This design was run with modified .lib files in place of the original ASAP7 PDK's. Gate delays, capacitances and power were changed (see the excerpt below), so these are not the results of the original ASAP7. The PDK's .lef, .gds and wire RC files are unchanged.

$ cat src/rtl/instruction_fetch_unit_pkg.sv
// Shared types and default constants for the instruction fetch unit.
package fetch_pkg;

   // Fetch sequencer states
   typedef enum logic [1:0] {
      IDLE = 2'd0,
      RUN  = 2'd1,
      DONE = 2'd2
   } fetch_state_t;

   localparam int unsigned DEF_ADDR_W   = 4;
   localparam int unsigned DEF_INSTR_W  = 4;
   localparam logic [3:0]  DEF_NOP_CODE = 4'h0;

endpackage : fetch_pkg

$ cat src/rtl/instruction_fetch_unit_if.sv
// Control, program-load and instruction-issue bundle between the
// controlling agent (master) and the fetch unit (slave).
interface instruction_fetch_unit_if #(
   parameter int unsigned ADDR_W  = 4,
   parameter int unsigned INSTR_W = 4
);
   logic               prog_we;
   logic [ADDR_W-1:0]  prog_addr;
   logic [INSTR_W-1:0] prog_data;
   logic [ADDR_W-1:0]  end_addr;
   logic               start;
   logic               stall;
   logic               abort;
   logic [INSTR_W-1:0] instruction;
   logic               instr_valid;
   logic [ADDR_W-1:0]  pc;
   logic               busy;
   logic               done;

   modport master (
      output prog_we, prog_addr, prog_data, end_addr, start, stall, abort,
      input  instruction, instr_valid, pc, busy, done
   );

   modport slave (
      input  prog_we, prog_addr, prog_data, end_addr, start, stall, abort,
      output instruction, instr_valid, pc, busy, done
   );
endinterface : instruction_fetch_unit_if

$ cat src/rtl/instruction_fetch_unit_mem.sv
// Program store: synchronous write, synchronous read, no reset on the array.
module instr_mem #(
   parameter int unsigned ADDR_W  = 4,
   parameter int unsigned INSTR_W = 4
) (
   input  logic               clk,
   input  logic               we,
   input  logic [ADDR_W-1:0]  waddr,
   input  logic [INSTR_W-1:0] wdata,
   input  logic [ADDR_W-1:0]  raddr,
   output logic [INSTR_W-1:0] rdata
);
   localparam int unsigned DEPTH = 1 << ADDR_W;

   logic [INSTR_W-1:0] mem_r [DEPTH];
   logic [INSTR_W-1:0] rdata_r;

   // Array write and registered read; a read in the same edge as a write
   // returns the old contents, so new data is visible from the next edge.
   always_ff @(posedge clk) begin
      if (we) begin
         mem_r[waddr] <= wdata;
      end
      rdata_r <= mem_r[raddr];
   end

   assign rdata = rdata_r;

endmodule : instr_mem

$ cat src/rtl/instruction_fetch_unit.sv
// Instruction fetch unit: loadable program store, program counter and a
// three-state sequencer issuing one instruction per cycle to the processor.
// The store read register doubles as the instruction register; whenever no
// real fetch was issued the output is replaced by NOP_CODE.
module instruction_fetch_unit
   import fetch_pkg::*;
#(
   parameter int unsigned       ADDR_W   = DEF_ADDR_W,
   parameter int unsigned       INSTR_W  = DEF_INSTR_W,
   parameter logic [INSTR_W-1:0] NOP_CODE = DEF_NOP_CODE,
   parameter bit                LOOP_EN  = 1'b0
) (
   input  logic                      clk,
   input  logic                      rst_n,
   instruction_fetch_unit_if.slave   bus
);

   fetch_state_t       state_r, state_nxt_s;
   logic [ADDR_W-1:0]  pc_r, pc_nxt_s;
   logic [ADDR_W-1:0]  end_q_r, end_q_nxt_s;
   logic               valid_r, valid_nxt_s;
   logic               busy_r, done_r;
   logic               mem_we_s;
   logic [INSTR_W-1:0] rdata_s;

   // Program loading is locked out while a program is running.
   assign mem_we_s = bus.prog_we && (state_r != RUN);

   instr_mem #(
      .ADDR_W  (ADDR_W),
      .INSTR_W (INSTR_W)
   ) u_mem (
      .clk   (clk),
      .we    (mem_we_s),
      .waddr (bus.prog_addr),
      .wdata (bus.prog_data),
      .raddr (pc_r),
      .rdata (rdata_s)
   );

   // Next-state, next-PC and issue-valid decode; abort > start > stall > normal.
   always_comb begin
      state_nxt_s = state_r;
      pc_nxt_s    = pc_r;
      end_q_nxt_s = end_q_r;
      valid_nxt_s = 1'b0;
      if (bus.abort) begin
         state_nxt_s = IDLE;
         pc_nxt_s    = {ADDR_W{1'b0}};
      end else begin
         case (state_r)
            IDLE, DONE: begin
               if (bus.start) begin
                  state_nxt_s = RUN;
                  pc_nxt_s    = {ADDR_W{1'b0}};
                  end_q_nxt_s = bus.end_addr;
               end else begin
                  state_nxt_s = state_r;
               end
            end
            RUN: begin
               if (bus.stall) begin
                  valid_nxt_s = 1'b0;
               end else begin
                  valid_nxt_s = 1'b1;
                  if (pc_r == end_q_r) begin
                     if (LOOP_EN) begin
                        pc_nxt_s = {ADDR_W{1'b0}};
                     end else begin
                        state_nxt_s = DONE;
                     end
                  end else begin
                     pc_nxt_s = pc_r + ADDR_W'(1);
                  end
               end
            end
            default: begin
               state_nxt_s = IDLE;
               pc_nxt_s    = {ADDR_W{1'b0}};
            end
         endcase
      end
   end

   // Sequencer state, PC, captured end address and output flag registers.
   always_ff @(posedge clk or negedge rst_n) begin
      if (!rst_n) begin
         state_r <= IDLE;
         pc_r    <= {ADDR_W{1'b0}};
         end_q_r <= {ADDR_W{1'b0}};
         valid_r <= 1'b0;
         busy_r  <= 1'b0;
         done_r  <= 1'b0;
      end else begin
         state_r <= state_nxt_s;
         pc_r    <= pc_nxt_s;
         end_q_r <= end_q_nxt_s;
         valid_r <= valid_nxt_s;
         busy_r  <= (state_nxt_s == RUN);
         done_r  <= (state_nxt_s == DONE);
      end
   end

   assign bus.instruction = valid_r ? rdata_s : NOP_CODE;
   assign bus.instr_valid = valid_r;
   assign bus.pc          = pc_r;
   assign bus.busy        = busy_r;
   assign bus.done        = done_r;

endmodule : instruction_fetch_unit

$ cat src/flat_wrapper.sv
// flat-port wrapper written by rule: the top's interface ports become plain ports
module instruction_fetch_unit_flat import fetch_pkg::*;
#(
   parameter int unsigned       ADDR_W   = DEF_ADDR_W,
   parameter int unsigned       INSTR_W  = DEF_INSTR_W,
   parameter logic [INSTR_W-1:0] NOP_CODE = DEF_NOP_CODE,
   parameter bit                LOOP_EN  = 1'b0
)
  (clk, rst_n, bus_prog_we, bus_prog_addr, bus_prog_data, bus_end_addr, bus_start, bus_stall, bus_abort, bus_instruction, bus_instr_valid, bus_pc, bus_busy, bus_done);
  instruction_fetch_unit_if #(.ADDR_W(ADDR_W), .INSTR_W(INSTR_W)) bus_i ();
  input  logic clk;
  input  logic rst_n;
  input wire logic [$bits(bus_i.prog_we)-1:0] bus_prog_we;
  input wire logic [$bits(bus_i.prog_addr)-1:0] bus_prog_addr;
  input wire logic [$bits(bus_i.prog_data)-1:0] bus_prog_data;
  input wire logic [$bits(bus_i.end_addr)-1:0] bus_end_addr;
  input wire logic [$bits(bus_i.start)-1:0] bus_start;
  input wire logic [$bits(bus_i.stall)-1:0] bus_stall;
  input wire logic [$bits(bus_i.abort)-1:0] bus_abort;
  output wire logic [$bits(bus_i.instruction)-1:0] bus_instruction;
  output wire logic [$bits(bus_i.instr_valid)-1:0] bus_instr_valid;
  output wire logic [$bits(bus_i.pc)-1:0] bus_pc;
  output wire logic [$bits(bus_i.busy)-1:0] bus_busy;
  output wire logic [$bits(bus_i.done)-1:0] bus_done;
  assign bus_i.prog_we = bus_prog_we;
  assign bus_i.prog_addr = bus_prog_addr;
  assign bus_i.prog_data = bus_prog_data;
  assign bus_i.end_addr = bus_end_addr;
  assign bus_i.start = bus_start;
  assign bus_i.stall = bus_stall;
  assign bus_i.abort = bus_abort;
  assign bus_instruction = bus_i.instruction;
  assign bus_instr_valid = bus_i.instr_valid;
  assign bus_pc = bus_i.pc;
  assign bus_busy = bus_i.busy;
  assign bus_done = bus_i.done;
  instruction_fetch_unit #(.ADDR_W(ADDR_W), .INSTR_W(INSTR_W), .NOP_CODE(NOP_CODE), .LOOP_EN(LOOP_EN)) u_core (.clk(clk), .rst_n(rst_n), .bus(bus_i));
endmodule
$ cat config.mk
export PLATFORM = asap7
export DESIGN_NAME = instruction_fetch_unit_flat
export DESIGN_NICKNAME = d
export VERILOG_FILES = /design/src/rtl/instruction_fetch_unit_pkg.sv /design/src/rtl/instruction_fetch_unit_if.sv /design/src/rtl/instruction_fetch_unit_mem.sv /design/src/rtl/instruction_fetch_unit.sv /design/src/flat_wrapper.sv
export SDC_FILE = /design/constraint.sdc
export NUM_CORES = 1
export LEC_CHECK = 0
export ABC_AREA = 1
export BUFFER_PORTS_ARGS = -buffer_cell BUFx2_ASAP7_75t_R
export CORE_ASPECT_RATIO = 0.8
export CORE_MARGIN = 1.2
export CORE_UTILIZATION = 40
export CORNER = TC
export DETAILED_ROUTE_END_ITERATION = 8
export GPL_ROUTABILITY_DRIVEN = 0
export PLACE_DENSITY = 0.67
export SYNTH_ARGS = -nofsm -noshare
export SYNTH_HDL_FRONTEND = slang
export SYNTH_HIERARCHICAL = 1
export SYNTH_MINIMUM_KEEP_SIZE = 0
export SYNTH_SLANG_ARGS = --single-unit
export TC_NLDM_LIB_FILES = /design/modified/asap7sc7p5t_AO_RVT_TT_nldm_211120.lib /design/modified/asap7sc7p5t_INVBUF_RVT_TT_nldm_220122.lib /design/modified/asap7sc7p5t_OA_RVT_TT_nldm_211120.lib /design/modified/asap7sc7p5t_SIMPLE_RVT_TT_nldm_211120.lib /design/modified/asap7sc7p5t_SEQ_RVT_TT_nldm_220123.lib
$ cat constraint.sdc
# times in ps, capacitances in fF
create_clock -name clk -period 210 [get_ports clk]
set_input_delay 21 -clock clk [delete_from_list [all_inputs] [get_ports clk]]
set_output_delay 21 -clock clk [all_outputs]
set_load 2 [all_outputs]
$ cat asap7_excerpts/config.mk
# Excerpt of asap7/config.mk
# The design's config.mk overrides what is set with ?=.
export DONT_USE_CELLS          = *x1p*_ASAP7* *xp*_ASAP7*
export DONT_USE_CELLS          += SDF* ICG*
export IO_PLACER_H             ?= M4
export IO_PLACER_V             ?= M5
export MIN_ROUTING_LAYER       ?= M2
export MIN_CLK_ROUTING_LAYER   ?= M4
export MAX_ROUTING_LAYER       ?= M7
$ cat asap7_excerpts/tech.lef
# Excerpt of asap7/lef/asap7_tech_1x_201209.lef
LAYER M2
  TYPE ROUTING ;
  DIRECTION HORIZONTAL ;
  WIDTH 0.018 ;
  PITCH 0.045 0.036 ;
END M2
LAYER M3
  TYPE ROUTING ;
  DIRECTION VERTICAL ;
  PITCH 0.036 ;
  WIDTH 0.018 ;
END M3
LAYER M4
  TYPE ROUTING ;
  DIRECTION HORIZONTAL ;
  PITCH 0.048 ;
  WIDTH 0.024 ;
END M4
LAYER M5
  TYPE ROUTING ;
  DIRECTION VERTICAL ;
  PITCH 0.048 ;
  WIDTH 0.024 ;
END M5
LAYER M6
  TYPE ROUTING ;
  DIRECTION HORIZONTAL ;
  PITCH 0.064 ;
  WIDTH 0.032 ;
END M6
LAYER M7
  TYPE ROUTING ;
  DIRECTION VERTICAL ;
  PITCH 0.064 ;
  WIDTH 0.032 ;
  TYPE ROUTING ;
  DIRECTION VERTICAL ;
END M7
# Excerpt of asap7/lef/asap7sc7p5t_28_R_1x_220121a.lef
SITE asap7sc7p5t
  CLASS CORE ;
  SIZE 0.054 BY 0.270 ;
END asap7sc7p5t
$ cat asap7_excerpts/setRC.tcl
# Excerpt of asap7/setRC.tcl
# kohm/um and fF/um, for estimates until the routed wires are extracted.
set_layer_rc -layer M2 -resistance 4.62311E-02 -capacitance 1.84542E-01
set_layer_rc -layer M3 -resistance 3.63251E-02 -capacitance 1.53955E-01
set_layer_rc -layer M4 -resistance 2.03083E-02 -capacitance 1.89434E-01
set_layer_rc -layer M5 -resistance 1.93005E-02 -capacitance 1.71593E-01
set_layer_rc -layer M6 -resistance 1.18619E-02 -capacitance 1.76146E-01
set_layer_rc -layer M7 -resistance 1.25311E-02 -capacitance 1.47030E-01
set_wire_rc -signal -resistance 3.23151E-02 -capacitance 1.73323E-01
set_wire_rc -clock -resistance 5.13971E-02 -capacitance 1.44549E-01
$ cat asap7_excerpts/modified/cells.lib
/* modified .lib (not the original values) */
/* An excerpt, not the whole library; the values are the modified ones that the flow read. It holds,
   for a selection of cell families, the type with the most instances after synthesis of the first
   run. It also covers part of the worst setup path after layout of the first run. Delay tables are
   given for some arcs of that path, cut to the rows and columns near its slews and loads. Further
   tables are examples, with their first few index points only. Units and nominal conditions, the
   same in each file, are given once. Everything else is left out. */
/* /design/modified/asap7sc7p5t_AO_RVT_TT_nldm_211120.lib (modified) */
library (asap7sc7p5t_AO_RVT_TT_nldm_211120) {
  delay_model : table_lookup;
  capacitive_load_unit (1,ff);
  leakage_power_unit : "1pW";
  time_unit : "1ps";
  voltage_unit : "1V";
  nom_voltage : 0.7;
  lu_table_template (delay_template_7x7_x1) {
    variable_1 : input_net_transition;
    variable_2 : total_output_net_capacitance;
  }
  cell (AO21x1_ASAP7_75t_R) {
    area : 0.08748;
    leakage_power () {
      value : 185.639;
    }
    pin (Y) {
      direction : output;
      function : "(A1 * A2) + (B)";
      max_capacitance : 46.08;
      timing () {
        related_pin : "A1";
        timing_sense : positive_unate;
        timing_type : combinational;
        cell_rise (delay_template_7x7_x1) {
          index_1 ("5, 10, 20");
          index_2 ("0.72, 1.44, 2.88");
          values ( \
            "12.7897, 15.2999, 19.8614", \
            "13.6395, 16.1486, 20.7058", \
            "15.2005, 17.7123, 22.2788" \
          );
        }
      }
    }
    pin (A1) {
      direction : input;
      capacitance : 0.43926;
    }
    pin (A2) {
      direction : input;
      capacitance : 0.450316;
    }
    pin (B) {
      direction : input;
      capacitance : 0.450882;
    }
  }
}
/* /design/modified/asap7sc7p5t_INVBUF_RVT_TT_nldm_220122.lib (modified) */
library (asap7sc7p5t_INVBUF_RVT_TT_nldm_211120) {
  lu_table_template (delay_template_7x7_x1) {
    variable_1 : input_net_transition;
    variable_2 : total_output_net_capacitance;
  }
  cell (BUFx2_ASAP7_75t_R) {
    area : 0.0729;
    leakage_power () {
      value : 163.711;
    }
    pin (Y) {
      direction : output;
      function : "A";
      max_capacitance : 92.16;
    }
    pin (A) {
      direction : input;
      capacitance : 0.550307;
    }
  }
  cell (BUFx6f_ASAP7_75t_R) {
    area : 0.1458;
    pin (Y) {
      direction : output;
      function : "A";
      max_capacitance : 184.32;
      timing () {
        related_pin : "A";
        timing_sense : positive_unate;
        timing_type : combinational;
        cell_rise (delay_template_7x7_x1) {
          index_1 ("20, 40, 80");
          index_2 ("2.88, 5.76");
          values ( \
            "23.0788, 25.8947", \
            "28.9111, 31.8131", \
            "36.8635, 39.9018" \
          );
        }
      }
    }
    pin (A) {
      direction : input;
      capacitance : 1.23896;
    }
  }
  cell (INVx1_ASAP7_75t_R) {
    area : 0.04374;
    leakage_power () {
      value : 55.7631;
    }
    pin (Y) {
      direction : output;
      function : "!A";
      max_capacitance : 46.08;
    }
    pin (A) {
      direction : input;
      capacitance : 0.737714;
    }
  }
  cell (INVx2_ASAP7_75t_R) {
    area : 0.05832;
    pin (Y) {
      direction : output;
      function : "!A";
      max_capacitance : 92.16;
      timing () {
        related_pin : "A";
        timing_sense : negative_unate;
        timing_type : combinational;
        cell_rise (delay_template_7x7_x1) {
          index_1 ("20, 40, 80");
          index_2 ("5.76, 11.52");
          values ( \
            "17.04, 26.3326", \
            "22.8052, 32.4722", \
            "31.2422, 44.1726" \
          );
        }
      }
    }
    pin (A) {
      direction : input;
      capacitance : 1.41944;
    }
  }
}
/* /design/modified/asap7sc7p5t_OA_RVT_TT_nldm_211120.lib (modified) */
library (asap7sc7p5t_OA_RVT_TT_nldm_211120) {
  lu_table_template (delay_template_7x7_x1) {
    variable_1 : input_net_transition;
    variable_2 : total_output_net_capacitance;
  }
  power_lut_template (power_template_7x7_x1) {
    variable_1 : input_transition_time;
    variable_2 : total_output_net_capacitance;
  }
  cell (OAI21x1_ASAP7_75t_R) {
    area : 0.11664;
    leakage_power () {
      value : 288.575;
    }
    pin (Y) {
      direction : output;
      function : "(!A1 * !A2) + (!B)";
      max_capacitance : 46.08;
      timing () {
        related_pin : "A1";
        timing_sense : negative_unate;
        timing_type : combinational;
        cell_rise (delay_template_7x7_x1) {
          index_1 ("5, 10, 20");
          index_2 ("0.72, 1.44");
          values ( \
            "6.92217, 8.83154", \
            "7.93856, 9.86709", \
            "10.0468, 12.0754" \
          );
        }
      }
      internal_power () {
        related_pin : "B";
        when : "(!A1 * A2)";
        rise_power (power_template_7x7_x1) {
          index_1 ("5, 10");
          index_2 ("0.72, 1.44, 2.88");
          values ( \
            "0.329816, 0.333358, 0.33905", \
            "0.320209, 0.326624, 0.328956" \
          );
        }
      }
    }
    pin (A1) {
      direction : input;
      capacitance : 1.03453;
    }
    pin (A2) {
      direction : input;
      capacitance : 0.885822;
    }
    pin (B) {
      direction : input;
      capacitance : 1.16314;
    }
  }
}
/* /design/modified/asap7sc7p5t_SIMPLE_RVT_TT_nldm_211120.lib (modified) */
library (asap7sc7p5t_SIMPLE_RVT_TT_nldm_211120) {
  lu_table_template (delay_template_7x7_x1) {
    variable_1 : input_net_transition;
    variable_2 : total_output_net_capacitance;
  }
  power_lut_template (power_template_7x7_x1) {
    variable_1 : input_transition_time;
    variable_2 : total_output_net_capacitance;
  }
  cell (AND3x1_ASAP7_75t_R) {
    area : 0.08748;
    leakage_power () {
      value : 136.026;
    }
    pin (Y) {
      direction : output;
      function : "(A * B * C)";
      max_capacitance : 46.08;
      timing () {
        related_pin : "A";
        timing_sense : positive_unate;
        timing_type : combinational;
        cell_rise (delay_template_7x7_x1) {
          index_1 ("5, 10");
          index_2 ("0.72, 1.44");
          values ( \
            "14.4561, 16.9525", \
            "15.3113, 17.8389" \
          );
        }
      }
    }
    pin (A) {
      direction : input;
      capacitance : 0.536677;
    }
    pin (B) {
      direction : input;
      capacitance : 0.503244;
    }
    pin (C) {
      direction : input;
      capacitance : 0.502584;
    }
  }
  cell (NAND2x1_ASAP7_75t_R) {
    area : 0.08748;
    leakage_power () {
      value : 94.8849;
    }
    pin (Y) {
      direction : output;
      function : "(!A) + (!B)";
      max_capacitance : 46.08;
      timing () {
        related_pin : "A";
        timing_sense : negative_unate;
        timing_type : combinational;
        cell_rise (delay_template_7x7_x1) {
          index_1 ("5, 10, 20");
          index_2 ("0.72, 1.44, 2.88");
          values ( \
            "6.74512, 8.67185, 12.4298", \
            "7.86013, 9.8501, 13.5955", \
            "10.238, 12.1904, 15.9823" \
          );
        }
      }
      internal_power () {
        related_pin : "B";
        rise_power (power_template_7x7_x1) {
          index_1 ("5, 10, 20");
          index_2 ("0.72, 1.44");
          values ( \
            "0.195834, 0.203624", \
            "0.18813, 0.194233", \
            "0.180508, 0.185152" \
          );
        }
      }
    }
    pin (A) {
      direction : input;
      capacitance : 0.960478;
    }
    pin (B) {
      direction : input;
      capacitance : 0.960621;
    }
  }
  cell (NOR2x1_ASAP7_75t_R) {
    area : 0.08748;
    leakage_power () {
      value : 82.8834;
    }
    pin (Y) {
      direction : output;
      function : "(!A * !B)";
      max_capacitance : 46.08;
      timing () {
        related_pin : "A";
        timing_sense : negative_unate;
        timing_type : combinational;
        cell_rise (delay_template_7x7_x1) {
          index_1 ("5, 10");
          index_2 ("0.72, 1.44, 2.88");
          values ( \
            "7.21701, 9.39869, 13.6966", \
            "8.38622, 10.5851, 14.9054" \
          );
        }
      }
    }
    pin (A) {
      direction : input;
      capacitance : 1.17159;
    }
    pin (B) {
      direction : input;
      capacitance : 1.1901;
    }
  }
  cell (OR3x1_ASAP7_75t_R) {
    area : 0.08748;
    leakage_power () {
      value : 157.071;
    }
    pin (Y) {
      direction : output;
      function : "(A) + (B) + (C)";
      max_capacitance : 46.08;
      timing () {
        related_pin : "A";
        timing_sense : positive_unate;
        timing_type : combinational;
        cell_rise (delay_template_7x7_x1) {
          index_1 ("5, 10, 20");
          index_2 ("0.72, 1.44, 2.88");
          values ( \
            "14.6352, 18.0015, 24.3988", \
            "16.4784, 19.8384, 26.2458", \
            "19.6409, 23.009, 29.4235" \
          );
        }
      }
    }
    pin (A) {
      direction : input;
      capacitance : 0.703896;
    }
    pin (B) {
      direction : input;
      capacitance : 0.658144;
    }
    pin (C) {
      direction : input;
      capacitance : 0.658484;
    }
  }
  cell (TIEHIx1_ASAP7_75t_R) {
    area : 0.04374;
    leakage_power () {
      value : 1.45554;
    }
    pin (H) {
      direction : output;
      function : "1";
    }
  }
}
/* /design/modified/asap7sc7p5t_SEQ_RVT_TT_nldm_220123.lib (modified) */
library (asap7sc7p5t_SEQ_RVT_TT_nldm_220123) {
  lu_table_template (delay_template_7x7) {
    variable_1 : input_net_transition;
    variable_2 : total_output_net_capacitance;
  }
  power_lut_template (passive_power_template_7x1) {
    variable_1 : input_transition_time;
  }
  cell (DFFASRHQNx1_ASAP7_75t_R) {
    area : 0.37908;
    pin (QN) {
      direction : output;
      function : "IQN";
      max_capacitance : 46.08;
      timing () {
        related_pin : "CLK";
        timing_sense : non_unate;
        timing_type : rising_edge;
        cell_fall (delay_template_7x7) {
          index_1 ("10, 20, 40");
          index_2 ("1.44, 2.88, 5.76");
          values ( \
            "50.8792, 58.6036, 70.0183", \
            "53.7344, 61.4603, 72.877", \
            "58.5496, 66.2778, 77.698" \
          );
        }
      }
    }
    pin (CLK) {
      direction : input;
      capacitance : 0.486044;
    }
    pin (D) {
      direction : input;
      capacitance : 0.589763;
    }
    pin (RESETN) {
      direction : input;
      capacitance : 0.776779;
    }
    pin (SETN) {
      direction : input;
      capacitance : 1.13342;
    }
    ff (IQN,IQNN) {
      clear : "!SETN";
      clocked_on : "CLK";
      next_state : "!D";
      preset : "!RESETN";
    }
  }
  cell (DFFHQNx1_ASAP7_75t_R) {
    area : 0.2916;
    leakage_power () {
      value : 310.145;
    }
    pin (QN) {
      direction : output;
      function : "IQN";
      max_capacitance : 46.08;
    }
    pin (CLK) {
      direction : input;
      capacitance : 0.498473;
      internal_power () {
        when : "(!D * !QN)";
        fall_power (passive_power_template_7x1) {
          index_1 ("5, 10, 20");
          values ( \
            "0.52793, 0.524773, 0.519346" \
          );
        }
      }
    }
    pin (D) {
      direction : input;
      capacitance : 0.586763;
    }
    ff (IQN,IQNN) {
      clocked_on : "CLK";
      next_state : "!D";
    }
  }
}
Results with the modified .lib:
* The excerpt's cells in the synthesized netlist of the first run
** Cells by type
- NAND2x1 :: count 101, total area 8.835 um^2
- INVx1 :: count 69, total area 3.018 um^2
- DFFHQNx1 :: count 68, total area 19.829 um^2
- OAI21x1 :: count 56, total area 6.532 um^2
- AND3x1 :: count 56, total area 4.899 um^2
- AO21x1 :: count 46, total area 4.024 um^2
- NOR2x1 :: count 16, total area 1.400 um^2
- DFFASRHQNx1 :: count 11, total area 4.170 um^2
- BUFx2 :: count 9, total area 0.656 um^2
- BUFx6f :: count 6, total area 0.875 um^2
- INVx2 :: count 4, total area 0.233 um^2
- OR3x1 :: count 1, total area 0.087 um^2
- TIEHIx1 :: count 1, total area 0.044 um^2
- types not in the excerpt (11) :: count 76, total area 8.252 um^2
- total :: count 520, total area 62.854 um^2

* Worst setup path after layout of the first run, arc by arc
Loads are pin plus wire capacitance. Wire resistance can move a delay away from a plain table lookup.
** Launch
- Kind :: register to output
- Launch clock arrival :: 77.5 ps
** Arcs
- DFFASRHQNx1 :: arc CLK -> QN, transitions rise -> fall, input wire delay 0.0 ps, input transition 28.5 ps, load 2.44 fF, arc delay 61.0 ps
- INVx2 :: arc A -> Y, transitions fall -> rise, input wire delay 0.3 ps, input transition 30.4 ps, load 6.88 fF, arc delay 21.6 ps
- BUFx6f :: arc A -> Y, transitions rise -> rise, input wire delay 0.8 ps, input transition 30.2 ps, load 2.19 fF, arc delay 25.3 ps
** End of the path
- Arrival time :: 186.7 ps
- Data required time :: 189.0 ps
- Slack :: 2.3 ps

Results with the modified .lib:
==> qor.log, run 1 <==
qor: finish.nFillCells 789
qor: worst_setup_path.reg2reg_to u_core/bus.pc[3]
qor: finish.insertedDiodeCount 0
qor: worst_setup_path.worstSetupPathType reg2out
qor: synthesis.main_combinational_cell_family_by_area_after_synthesis simple AND/OR/NAND/NOR gates
qor: clock_tree.cts_htree_levels 3
qor: synthesis.post_synth_xor_area_fraction 0
qor: routing.drt_pre_antenna_iters 3
qor: die.floorplan.die.width 16.41 µm
qor: synthesis.synth_compound_area_frac 0.2324
qor: die.die_h 13.61 µm
qor: synthesis.synth_fa_ha_area_frac 0
qor: finish.drive_above_1_share 0.2412
qor: finish.finalNetCount 611
qor: routing.drt_wl_total 1.223 mm
qor: routing.via_count 4437
qor: timing.clock-skew-final 5.587 ps
qor: placement.place_worst_setup_slack 8.833 ps
qor: synthesis.synth_top_cell_area_share 0.3155
qor: power.p_leak 84.97 nW
qor: routing.avgRoutedWirePerCell 1.806 µm
qor: synthesis.ys.flop_type DFFHQNx1_ASAP7_75t_R
qor: clock_tree.cts_buffers 9
qor: worst_setup_path.ff2ff_path_depth 8
qor: worst_setup_path.worst_r2r_startpoint u_core/bus.busy
qor: die.floorplan.rows 40
qor: clock_tree.clk_path_buf_depth 2
qor: worst_setup_path.worst_ep_required_time 189 ps
qor: clock_tree.clkTransAtPathRegs 29 ps
qor: min_path.hold_depth 6
qor: timing.slew_headroom 0.7164
qor: global_route.global_route.overflow_total 0
qor: synthesis.seq_area_frac_synth 0.3818
qor: global_route.largest_net_degree_at_the_start_of_global_routing 25
qor: finish.layout-area-overhead-vs-synth 13.06%
qor: timing.final.min_clock_period 207.7 ps
qor: synthesis.mappedNetlistArea 62.85 µm²
qor: worst_setup_path.worst-endpoint-arrival 187 ps
qor: global_route.track_usage 0.06990
qor: job.maxCapViolations 0
qor: placement.dp.cells 620
qor: clock_tree.cts_root_buffer BUFx4_ASAP7_75t_R
qor: global_route.grt_pass1_vias 3990
qor: worst_setup_path.cp-start-kind register
qor: die.die-area 223.4 µm²
qor: power.worst_ir_drop_vdd 5.473 mV
qor: synthesis.synth_top_cells_by_area DFFHQNx1_ASAP7_75t_R 32%, NAND2x1_ASAP7_75t_R 14%, OAI21x1_ASAP7_75t_R 10%, AND3x1_ASAP7_75t_R 7.8%, DFFASRHQNx1_ASAP7_75t_R 6.6%
qor: routing.viasPerCell 6.554
qor: clock_tree.tritoncts_clock_tree built
qor: timing.fin_crit_share 0.9891
qor: worst_setup_path.category_of_the_worst_setup_path_capture_point output pin
qor: min_path.worstHoldPathType in2reg
qor: timing.final_hold_vios 0
qor: clock_tree.insertion_delay 79 ps
qor: timing.fmaxAchievable 4815 MHz
qor: synthesis.synthDistinctLibCells 24
qor: synthesis.syn-instance-count 520
qor: timing.report.final.slew_viol_count 0
qor: die.num_io_pins 29
qor: timing.setup_viol 0
qor: worst_setup_path.reg2reg_slack 5 ps
qor: finish.final-instance-count-excl-fill 677
qor: timing.post-route-worst-setup-slack 2.294 ps
qor: timing.hold_ws 5.372 ps
qor: global_route.wire_length_of_the_first_global_routing_pass 1.968 mm
qor: worst_setup_path.cp-startpoint u_core/bus.pc[3]
qor: timing.tightestPinTransition 90.76 ps
qor: die.start_util 0.4177
qor: synthesis.post_synthesis_average_cell_area 0.1209 µm²
qor: power.total_power_divided_by_cell_area 18120 nW/µm²
qor: die.core-area 150.5 µm²
qor: synthesis.yosys.area.top_type DFFHQNx1_ASAP7_75t_R
qor: synthesis.synth_common_cells 101 x NAND2x1_ASAP7_75t_R, 69 x INVx1_ASAP7_75t_R, 68 x DFFHQNx1_ASAP7_75t_R
qor: worst_setup_path.crit_path_max_fanout 6
qor: clock_tree.clkSinkCount 79
qor: synthesis.ys_async_sr_fraction 0.1392
qor: routing.detail_route.drc_violations 0
qor: routing.initialDrtViolationCount 54
qor: routing.drtAntennaViolNets 0
qor: placement.final_hpwl_dp 855.6 µm
qor: run_status.outcome finished clean
qor: worst_setup_path.timing.critical_path.to bus_pc[3]
qor: timing.setup_repair_after_global_routing_missed_its_margin true
qor: synthesis.synthMostInstantiatedCell NAND2x1_ASAP7_75t_R
qor: synthesis.synthSimpleGateAreaFrac 0.2793
qor: placement.portBuffers 28
qor: synthesis.ys_ff_latch 79
qor: synthesis.ys.warnings.count 34
worst max-delay path, stage by stage (launching register included):
cell and delay (ps):
DFFASRHQNx1_ASAP7_75t_R 61, INVx2_ASAP7_75t_R 22, BUFx6f_ASAP7_75t_R 25
repair_timing:
action / CTS / global route
hold endpoints to repair: 73 / 48
setup buffers: 4 / 3
setup endpoints to repair: 10 / 33
resized for setup: 12 / 16
pin swaps: 0 / 4
hold buffers: 33 / 3
flip-flops by register name (all words and copies together), names as in the netlist:
| register | flops |
|---|---|
| u_core/bus.done | 1 |
| u_core/bus.busy | 1 |
| u_core/u_mem/mem_r | 64 |
| u_core/bus.pc | 4 |
| u_core/end_q_r | 4 |
| u_core/u_mem/rdata | 4 |
| u_core/bus.instr_valid | 1 |
cell usage in the layout (no fill, tap or decap):
master / n
INVx1_ASAP7_75t_R: 67
AND2x4_ASAP7_75t_R: 2
AOI22x1_ASAP7_75t_R: 1
BUFx24_ASAP7_75t_R: 1
OAI22x1_ASAP7_75t_R: 4
DFFHQNx1_ASAP7_75t_R: 68
BUFx4f_ASAP7_75t_R: 1
DFFASRHQNx1_ASAP7_75t_R: 11
AND2x2_ASAP7_75t_R: 23
NOR2x1_ASAP7_75t_R: 16
BUFx3_ASAP7_75t_R: 13
OR3x1_ASAP7_75t_R: 1
AOI21x1_ASAP7_75t_R: 18
BUFx6f_ASAP7_75t_R: 9
BUFx4_ASAP7_75t_R: 9
TIEHIx1_ASAP7_75t_R: 11
BUFx2_ASAP7_75t_R: 58
NAND2x2_ASAP7_75t_R: 1
INVx6_ASAP7_75t_R: 1
NAND2x1_ASAP7_75t_R: 101
AND3x2_ASAP7_75t_R: 3
INVx2_ASAP7_75t_R: 5
INVx3_ASAP7_75t_R: 6
OA21x2_ASAP7_75t_R: 12
OAI21x1_ASAP7_75t_R: 56
AND3x1_ASAP7_75t_R: 53
AO21x1_ASAP7_75t_R: 46
power breakdown:
part	internal (W)	switching (W)
sequential	0.000556	0.0000512
combinational	0.000179	0.000197
clock	0.000145	0.000161
worst min-delay path by stage:
stage / slack (ps) / from / to
final: 5 / bus_start / u_core/bus.pc[1]
after global routing: 2 / rst_n / u_core/bus.done
after CTS: 1 / bus_prog_addr[1] / u_core/u_mem/mem_r[7][1]
after detailed placement: 36 / rst_n / u_core/end_q_r[1]
after global placement: 35 / rst_n / u_core/end_q_r[3]
after floorplan: 3 / rst_n / u_core/bus.busy
layer usage:
metal / up-vias / track usage / wire length (µm) / share of wire
M3: 237 / 0.1280 / 553 / 0.45
M2: 2378 / 0.1691 / 525 / 0.43
M7: - / 0 / 0 / 0
M6: 0 / 0 / 0 / 0
M1: 1792 / - / - / -
M5: 0 / 0.01855 / 28 / 0.023
M4: 30 / 0.02672 / 116 / 0.095
per-stage QoR:
step / setup TNS [ps] / power [W] / utilization / cell area, µm²
2_1_floorplan: 0 / 0.0009398 / - / 63.29
3_3_place_gp: 0 / 0.0009704 / 0.4349 / 65.44
3_5_place_dp: 0 / 0.0009757 / 0.4349 / 65.44
4_1_cts: -7.785 / 0.001285 / 0.4665 / 70.19
5_1_grt: -27.23 / 0.001330 / 0.4723 / 71.06
6_report: 0 / 0.001288 / 0.4723 / 71.06
cell type report:
class / count / area [µm²] / area share
clock inverters: 3 / 0.2041 / 0.002872
repair buffers: 79 / 6.648 / 0.09356
tie cells: 11 / 0.4811 / 0.006771
well taps: 80 / 2.333 / 0.03283
inverters: 76 / 3.572 / 0.05027
multi-input cells: 337 / 32.32 / 0.4549
clock buffers: 12 / 1.502 / 0.02113
flip-flops and latches: 79 / 24.00 / 0.3377
logic make-up (layout without fill, tap and decap cells):
kind of cell,count (synthesis),in the layout
and+or+nand+nor,200,200
AOI/OAI and AO/OA,137,137
buffers and inverters,103,170
DFF,79,79
other,1,11
Note: power is estimated with default switching activity, not from simulation.
==> run 2: changes to the inputs <==
--- a/config.mk
+++ b/config.mk
@@ -7,13 +7,15 @@
 export LEC_CHECK = 0
 export ABC_AREA = 1
 export BUFFER_PORTS_ARGS = -buffer_cell BUFx2_ASAP7_75t_R
+export CELL_PAD_IN_SITES_DETAIL_PLACEMENT = 1
+export CELL_PAD_IN_SITES_GLOBAL_PLACEMENT = 2
 export CORE_ASPECT_RATIO = 0.8
 export CORE_MARGIN = 1.2
 export CORE_UTILIZATION = 40
 export CORNER = TC
 export DETAILED_ROUTE_END_ITERATION = 8
 export GPL_ROUTABILITY_DRIVEN = 0
-export PLACE_DENSITY = 0.67
+export PLACE_DENSITY_LB_ADDON = 0.15
 export SYNTH_ARGS = -nofsm -noshare
 export SYNTH_HDL_FRONTEND = slang
 export SYNTH_HIERARCHICAL = 1
Results with the modified .lib:
==> run 2 against run 1 <==
  * Setup slack gained 2.1 ps
  * Non-clock buffer count shrank 3
  * Sequential power is essentially flat
  * Combinational power is essentially flat
  * Largest cell class unchanged
  * Largest power group unchanged
  * Critical endpoint is now u_core/u_mem/rdata[1]
  * Critical path depth grew 5
==> qor.log, run 2 (synthesis results as in run 1) <==
qor: run_status.outcome finished clean [unchanged]
qor: power.power_frac_seq 0.483 [was 0.471]
qor: job.maxCapViolations 0 [unchanged]
qor: power.power_spent_charging_and_discharging_nets 0.0004060 W [was 0.0004082 W]
qor: finish.nFillCells 1068 [was 789]
qor: min_path.hold_wc_startpoint bus_prog_we [was bus_start]
qor: power.clock_power_share 0.216 [was 0.237]
qor: worst_setup_path.worst-endpoint-arrival 270 ps [was 187 ps]
qor: worst_setup_path.category_of_the_worst_setup_path_capture_point register [was output pin]
qor: global_route.largest_net_degree_at_the_start_of_global_routing 25 [unchanged]
qor: die.num_io_pins 29 [unchanged]
qor: clock_tree.tritoncts_clock_tree built [unchanged]
qor: timing.final.min_clock_period 205.7 ps [was 207.7 ps]
qor: finish.largest_register_ff_count 64 [unchanged]
qor: placement.final_hpwl_dp 981.3 µm [was 855.6 µm]
qor: placement.portBuffers 28 [unchanged]
qor: die.floorplan.rows 40 [unchanged]
qor: finish.most-common-layout-cells 101 x NAND2x1_ASAP7_75t_R, 68 x DFFHQNx1_ASAP7_75t_R, 66 x INVx1_ASAP7_75t_R [was 101 x NAND2x1_ASAP7_75t_R, 68 x DFFHQNx1_ASAP7_75t_R, 67 x INVx1_ASAP7_75t_R]
qor: min_path.worstHoldPathType in2reg [unchanged]
qor: timing.fmaxAchievable 4863 MHz [was 4815 MHz]
qor: clock_tree.cts_buffers 9 [unchanged]
qor: global_route.grt_pass1_vias 4140 [was 3990]
qor: die.die_h 13.61 µm [unchanged]
qor: power.post-layout-total-power 0.001257 W [was 0.001288 W]
qor: global_route.wire_length_of_the_first_global_routing_pass 2.165 mm [was 1.968 mm]
qor: worst_setup_path.critical-path-slowest-cell DFFASRHQNx1_ASAP7_75t_R [unchanged]
qor: routing.initialDrtViolationCount 80 [was 54]
qor: worst_setup_path.worst_r2r_startpoint u_core/bus.pc[0] [was u_core/bus.busy]
qor: die.core-area 150.5 µm² [unchanged]
qor: routing.m4_length 65 µm [was 116 µm]
qor: global_route.track_usage 0.07850 [was 0.06990]
qor: routing.drt_wl_total 1.374 mm [was 1.223 mm]
qor: placement.place_worst_setup_slack 12.99 ps [was 8.833 ps]
qor: die.floorplan.die.width 16.41 µm [unchanged]
qor: timing.final_hold_vios 0 [unchanged]
qor: power.comb_power_share 0.301 [was 0.292]
qor: power.switching_share 0.3229 [was 0.3170]
qor: worst_setup_path.reg2reg_slack 4 ps [was 5 ps]
qor: power.power_report.internal_total 0.0008512 W [was 0.0008795 W]
qor: clock_tree.clkTransAtPathRegs 29 ps [about the same]
qor: power.total_power_divided_by_cell_area 17690 nW/µm² [was 18120 nW/µm²]
qor: timing.setup_viol 0 [unchanged]
qor: timing.finalSetupTns 0 ps [unchanged]
qor: timing.report.final.slew_viol_count 0 [unchanged]
qor: timing.setup_repair_after_global_routing_missed_its_margin true [unchanged]
qor: clock_tree.clk_path_buf_depth 2 [unchanged]
qor: worst_setup_path.reg2reg_to u_core/u_mem/rdata[1] [was u_core/bus.pc[3]]
qor: routing.detail_route.drc_violations 0 [unchanged]
qor: worst_setup_path.worstSetupPathType reg2reg [was reg2out]
qor: min_path.hold_path_end u_core/u_mem/mem_r[15][3] [was u_core/bus.pc[1]]
qor: worst_setup_path.worst_ep_required_time 275 ps [was 189 ps]
qor: timing.hold_ws 3.273 ps [was 5.372 ps]
qor: power.p_leak 85.94 nW [was 84.97 nW]
qor: routing.drt_pre_antenna_iters 2 [was 3]
qor: worst_setup_path.path_delay_family buffers and inverters [was flip-flops]
qor: clock_tree.insertion_delay 78 ps [was 79 ps]
qor: finish.layout.core_utilization 0.4725 [was 0.4723]
qor: worst_setup_path.crit_path_max_incr_delay 64 ps [was 61 ps]
qor: finish.register_bank_with_the_most_flops u_core/u_mem/mem_r [unchanged]
qor: routing.viasPerCell 6.535 [was 6.554]
qor: die.start_util 0.4177 [unchanged]
qor: worst_setup_path.crit_chain INVx3, BUFx6f, BUFx12f, NAND2x1, AOI21x1, NOR2x1, OAI22x1 [was INVx2, BUFx6f]
qor: worst_setup_path.cp-start-kind register [unchanged]
qor: finish.multi_input_comb_area 32.19 µm² [was 32.32 µm²]
qor: routing.drtAntennaViolNets 0 [unchanged]
qor: finish.final_common_cell NAND2x1_ASAP7_75t_R [unchanged]
qor: timing.clock-skew-final 5.436 ps [was 5.587 ps]
qor: die.die-area 223.4 µm² [unchanged]
qor: global_route.global_route.overflow_total 0 [unchanged]
qor: routing.avgRoutedWirePerCell 2.036 µm [was 1.806 µm]
qor: power.worst_ir_drop_vdd 4.943 mV [was 5.473 mV]
qor: worst_setup_path.ff2ff_path_depth 7 [was 8]
qor: finish.layout-area-overhead-vs-synth 13.11% [was 13.06%]
qor: finish.insertedDiodeCount 0 [unchanged]
qor: worst_setup_path.cp-startpoint u_core/bus.pc[0] [was u_core/bus.pc[3]]
qor: clock_tree.cts_htree_levels 3 [unchanged]
qor: routing.via_count 4411 [was 4437]
qor: clock_tree.clkSinkCount 79 [unchanged]
qor: timing.fin_crit_share 0.9793 [was 0.9891]
qor: finish.finalNetCount 608 [was 611]
qor: timing.tightestPinTransition 98.89 ps [was 90.76 ps]
qor: timing.post-route-worst-setup-slack 4.347 ps [was 2.294 ps]
qor: clock_tree.cts_root_buffer BUFx4_ASAP7_75t_R [unchanged]
qor: routing.wl_m2 678 µm [was 525 µm]
qor: timing.slew_headroom 0.6910 [was 0.7164]
qor: worst_setup_path.critical_path.n_buffers_inverters 3 [was 2]
qor: min_path.hold_depth 6 [unchanged]
qor: finish.drive_above_1_share 0.2387 [was 0.2412]
qor: routing.detailroute.wirelength.m3 601 µm [was 553 µm]
qor: finish.seqCellArea 24.00 µm² [unchanged]
qor: worst_setup_path.crit_path_max_fanout 17 [was 6]
-- run 2: worst max path at each step --
stage	cells past startpoint	to	slack, ps
after floorplan	7	u_core/u_mem/rdata[1]	6
after global placement	6	u_core/u_mem/rdata[1]	15
after detailed placement	5	u_core/u_mem/mem_r[14][0]	13
after CTS	2	bus_pc[3]	-10
after global routing	2	bus_busy	-5
final	7	u_core/u_mem/rdata[1]	4
-- run 2: metrics by stage --
stage	cells	area (µm²)
3_3_place_gp	620	65.55
6_report	675	71.09
4_1_cts	673	70.12
5_1_grt	675	71.09
3_5_place_dp	620	65.55
2_1_floorplan	530	63.29
-- run 2: final cells by class --
type | instances | share of cell area
inverter | 76 | 0.05066
multi-input combinational | 337 | 0.4528
tie | 11 | 0.006768
clock buffer | 13 | 0.01805
sequential | 79 | 0.3376
timing repair buffer | 76 | 0.09844
tap | 80 | 0.03281
clock inverter | 3 | 0.002871
-- run 2: power groups by stage --
stage	Sequential [W]	Clock (W)	Combinational (W)
final	0.000607	0.000271	0.000379
after global routing	0.000613	0.000290	0.000401
after CTS	0.000609	0.000277	0.000373
after detailed placement	0.000626	0	0.000355
after global placement	0.000625	0	0.000351
after floorplan	0.000619	0	0.000320
-- run 2: metal layers --
| metal | share of wire | up-vias | GRT usage |
|---|---|---|---|
| M1 | - | 1787 | - |
| M2 | 0.49 | 2458 | 0.2038 |
| M3 | 0.44 | 140 | 0.1384 |
| M4 | 0.047 | 26 | 0.02212 |
| M5 | 0.022 | 0 | 0.02080 |
| M6 | 0 | 0 | 0 |
| M7 | 0 | - | 0 |
-- run 2: worst register-to-register path: cells and delay by family, from the launching register on --
kind / cells / stage delay, ps
simple gates: 2 / 27
flops: 1 / 64
buf+inv: 3 / 79
compound gates: 2 / 23
-- run 2: repair_timing --
action | 4_1_cts | 5_1_grt
hold buffers | 33 | 0
setup buffers | 4 | 3
pin swaps | 0 | 4
resized for setup | 11 | 22
hold endpoints to repair | 57 | 0
setup endpoints to repair | 9 | 21
==> run 3: changes to the inputs <==
==> constraint.sdc (replaced) <==
# times in ps, capacitances in fF
create_clock -name clk -period 210 [get_ports clk]
set_input_delay 21 -clock clk [delete_from_list [all_inputs] [get_ports clk]]
set_output_delay 21 -clock clk [all_outputs]
set_load 10 [all_outputs]
Results with the modified .lib:
==> run 3 against run 2 <==
  * The run now ends with setup timing unresolved
  * Register-to-register slack is essentially flat
  * Non-clock buffer count grew 7
  * Setup slack got worse by 10 ps
  * Final area grew 3.3%
  * Die area unchanged
  * Total power increased by 3.6%
  * First-iteration DRC count up 34%
  * Fmax fell by 4.7%
  * Clock skew fell by 0.53 ps
  * Sequential cell count unchanged
  * Routed wire length rose by 4.4%
  * Cell count increased by 1.0%
==> qor.log, run 3 (synthesis results as in run 1) <==
qor: run_status.outcome finished with violations [was finished clean]
qor: run_status.failed_checks setup timing
qor: finish.layout-area-overhead-vs-synth 16.89% [was 13.11%]
qor: timing.setup_repair_after_global_routing_missed_its_margin true [unchanged]
qor: die.die_h 13.61 µm [unchanged]
qor: worst_setup_path.worstSetupPathType reg2out [was reg2reg]
qor: finish.most-common-layout-cells 101 x NAND2x1_ASAP7_75t_R, 68 x DFFHQNx1_ASAP7_75t_R, 66 x INVx1_ASAP7_75t_R [unchanged]
qor: worst_setup_path.timing.critical_path.to bus_instruction[0] [was u_core/u_mem/rdata[1]]
qor: timing.final.min_clock_period 215.7 ps [was 205.7 ps]
qor: worst_setup_path.reg2reg_to u_core/bus.pc[3] [was u_core/u_mem/rdata[1]]
qor: power.total_power_divided_by_cell_area 17720 nW/µm² [was 17690 nW/µm²]
qor: timing.setup_viol 6 [was 0]
qor: finish.nFillCells 1060 [was 1068]
qor: global_route.track_usage 0.08237 [was 0.07850]
qor: timing.post-route-worst-setup-slack -5.747 ps [was 4.347 ps]
qor: clock_tree.cts_buffers 9 [unchanged]
qor: finish.largest_register_ff_count 64 [unchanged]
qor: clock_tree.clkTransAtPathRegs 30 ps [was 29 ps]
qor: finish.multi_input_comb_area 32.53 µm² [was 32.19 µm²]
qor: finish.register_bank_with_the_most_flops u_core/u_mem/mem_r [unchanged]
qor: worst_setup_path.category_of_the_worst_setup_path_capture_point output pin [was register]
qor: finish.insertedDiodeCount 0 [unchanged]
qor: worst_setup_path.crit_path_max_fanout 5 [was 17]
qor: clock_tree.clkSinkCount 79 [unchanged]
qor: job.maxCapViolations 0 [unchanged]
qor: finish.finalNetCount 615 [was 608]
qor: finish.final_common_cell NAND2x1_ASAP7_75t_R [unchanged]
qor: routing.via_count 4508 [was 4411]
qor: global_route.global_route.overflow_total 0 [unchanged]
qor: routing.avgRoutedWirePerCell 2.103 µm [was 2.036 µm]
qor: worst_setup_path.cp-start-kind register [unchanged]
qor: worst_setup_path.ff2ff_path_depth 9 [was 7]
qor: die.num_io_pins 29 [unchanged]
qor: worst_setup_path.worst_ep_required_time 189 ps [was 275 ps]
qor: timing.final_hold_vios 0 [unchanged]
qor: min_path.worstHoldPathType in2async [was in2reg]
qor: worst_setup_path.reg2reg_slack 4 ps [about the same]
qor: finish.final-instance-count-excl-fill 682 [was 675]
qor: die.floorplan.die.width 16.41 µm [unchanged]
qor: worst_setup_path.worst_r2r_startpoint u_core/bus.pc[0] [unchanged]
qor: die.floorplan.rows 40 [unchanged]
qor: die.die-area 223.4 µm² [unchanged]
qor: placement.final_hpwl_dp 961.9 µm [was 981.3 µm]
qor: routing.initialDrtViolationCount 107 [was 80]
qor: routing.viasPerCell 6.610 [was 6.535]
qor: finish.layout.core_utilization 0.4883 [was 0.4725]
qor: global_route.grt_pass1_vias 4308 [was 4140]
qor: clock_tree.tritoncts_clock_tree built [unchanged]
qor: die.start_util 0.4177 [unchanged]
qor: timing.finalSetupTns -22.17 ps [was 0 ps]
qor: timing.fin_crit_share 1.027 [was 0.9793]
qor: routing.drtAntennaViolNets 0 [unchanged]
qor: timing.slew_headroom 0.7086 [was 0.6910]
qor: die.core-area 150.5 µm² [unchanged]
qor: routing.detail_route.drc_violations 0 [unchanged]
qor: placement.dp.cells 618 [was 620]
qor: routing.drt_wl_total 1.434 mm [was 1.374 mm]
qor: power.worst_ir_drop_vdd 4.593 mV [was 4.943 mV]
qor: placement.place_worst_setup_slack 7.453 ps [was 12.99 ps]
qor: power.p_leak 93.01 nW [was 85.94 nW]
qor: worst_setup_path.worst-endpoint-arrival 195 ps [was 270 ps]
qor: placement.portBuffers 28 [unchanged]
qor: clock_tree.cts_root_buffer BUFx4_ASAP7_75t_R [unchanged]
qor: global_route.largest_net_degree_at_the_start_of_global_routing 25 [unchanged]
qor: clock_tree.insertion_delay 78 ps [about the same]
qor: timing.clock-skew-final 4.908 ps [was 5.436 ps]
qor: worst_setup_path.cp-startpoint u_core/bus.instr_valid [was u_core/bus.pc[0]]
qor: finish.drive_above_1_share 0.2525 [was 0.2387]
qor: clock_tree.clk_path_buf_depth 2 [unchanged]
qor: clock_tree.cts_htree_levels 3 [unchanged]
qor: power.post-layout-total-power 0.001302 W [was 0.001257 W]
qor: finish.seqCellArea 24.00 µm² [unchanged]
qor: routing.drt_pre_antenna_iters 4 [was 2]
qor: timing.report.final.slew_viol_count 0 [unchanged]
qor: timing.fmaxAchievable 4635 MHz [was 4863 MHz]
qor: timing.tightestPinTransition 93.26 ps [was 98.89 ps]
qor: global_route.wire_length_of_the_first_global_routing_pass 2.255 mm [was 2.165 mm]
run 3: through the flow:
step	area [µm²]	hold slack [ps]
floorplan	63.73	3.012
global placement	65.41	35.63
detailed placement	65.41	36.23
CTS	72.26	0.4942
global route	73.47	4.303
finish	73.47	8.266
run 3: layout make-up:
cell class,count,area share
tap,80,0.03175
timing repair buffer,83,0.1205
tie,11,0.006549
sequential,79,0.3267
clock inverter,3,0.002778
multi-input combinational,337,0.4427
inverter,76,0.04981
clock buffer,13,0.01925
run 3: what timing repair did:
| action | in CTS | in global routing |
|---|---|---|
| gates cloned | 0 | 0 |
| gates resized for setup | 49 | 14 |
| hold endpoints to repair | 69 | 12 |
| setup buffers | 9 | 3 |
| pin swaps | 4 | 0 |
| setup endpoints to repair | 11 | 56 |
| hold buffers | 35 | 2 |
run 3: per-layer routing:
| metal | routed length (µm) | global-route usage | vias to the layer above | part of all wire |
|---|---|---|---|---|
| M1 | - | - | 1801 | - |
| M6 | 0 | 0 | 0 | 0 |
| M2 | 658 | 0.2059 | 2528 | 0.46 |
| M4 | 86 | 0.02619 | 23 | 0.060 |
| M5 | 33 | 0.02099 | 0 | 0.023 |
| M3 | 656 | 0.1503 | 156 | 0.46 |
| M7 | 0 | 0 | - | 0 |
run 3: how the worst min path moves through the flow:
| stage | slack (ps) | to | cells after the start |
|---|---|---|---|
| finish | 8 | u_core/end_q_r[2] | 4 |
| global placement | 36 | u_core/end_q_r[2] | 1 |
| floorplan | 3 | u_core/bus.busy | 0 |
| detailed placement | 36 | u_core/end_q_r[2] | 1 |
| CTS | 0.5 | u_core/u_mem/mem_r[12][2] | 4 |
| global route | 4 | u_core/end_q_r[0] | 4 |
run 3: worst max-delay path: stages, from the launching register on:
cell	delay (ps)
DFFASRHQNx1_ASAP7_75t_R	57
INVx2_ASAP7_75t_R	20
AND2x4_ASAP7_75t_R	16
BUFx12f_ASAP7_75t_R	21
run 3: power breakdown:
part,switching [W],leakage [nW],internal (W)
combinational,0.000211,67.4,0.000193
clock,0.000162,2.25,0.000129
sequential,0.0000513,23.4,0.000555
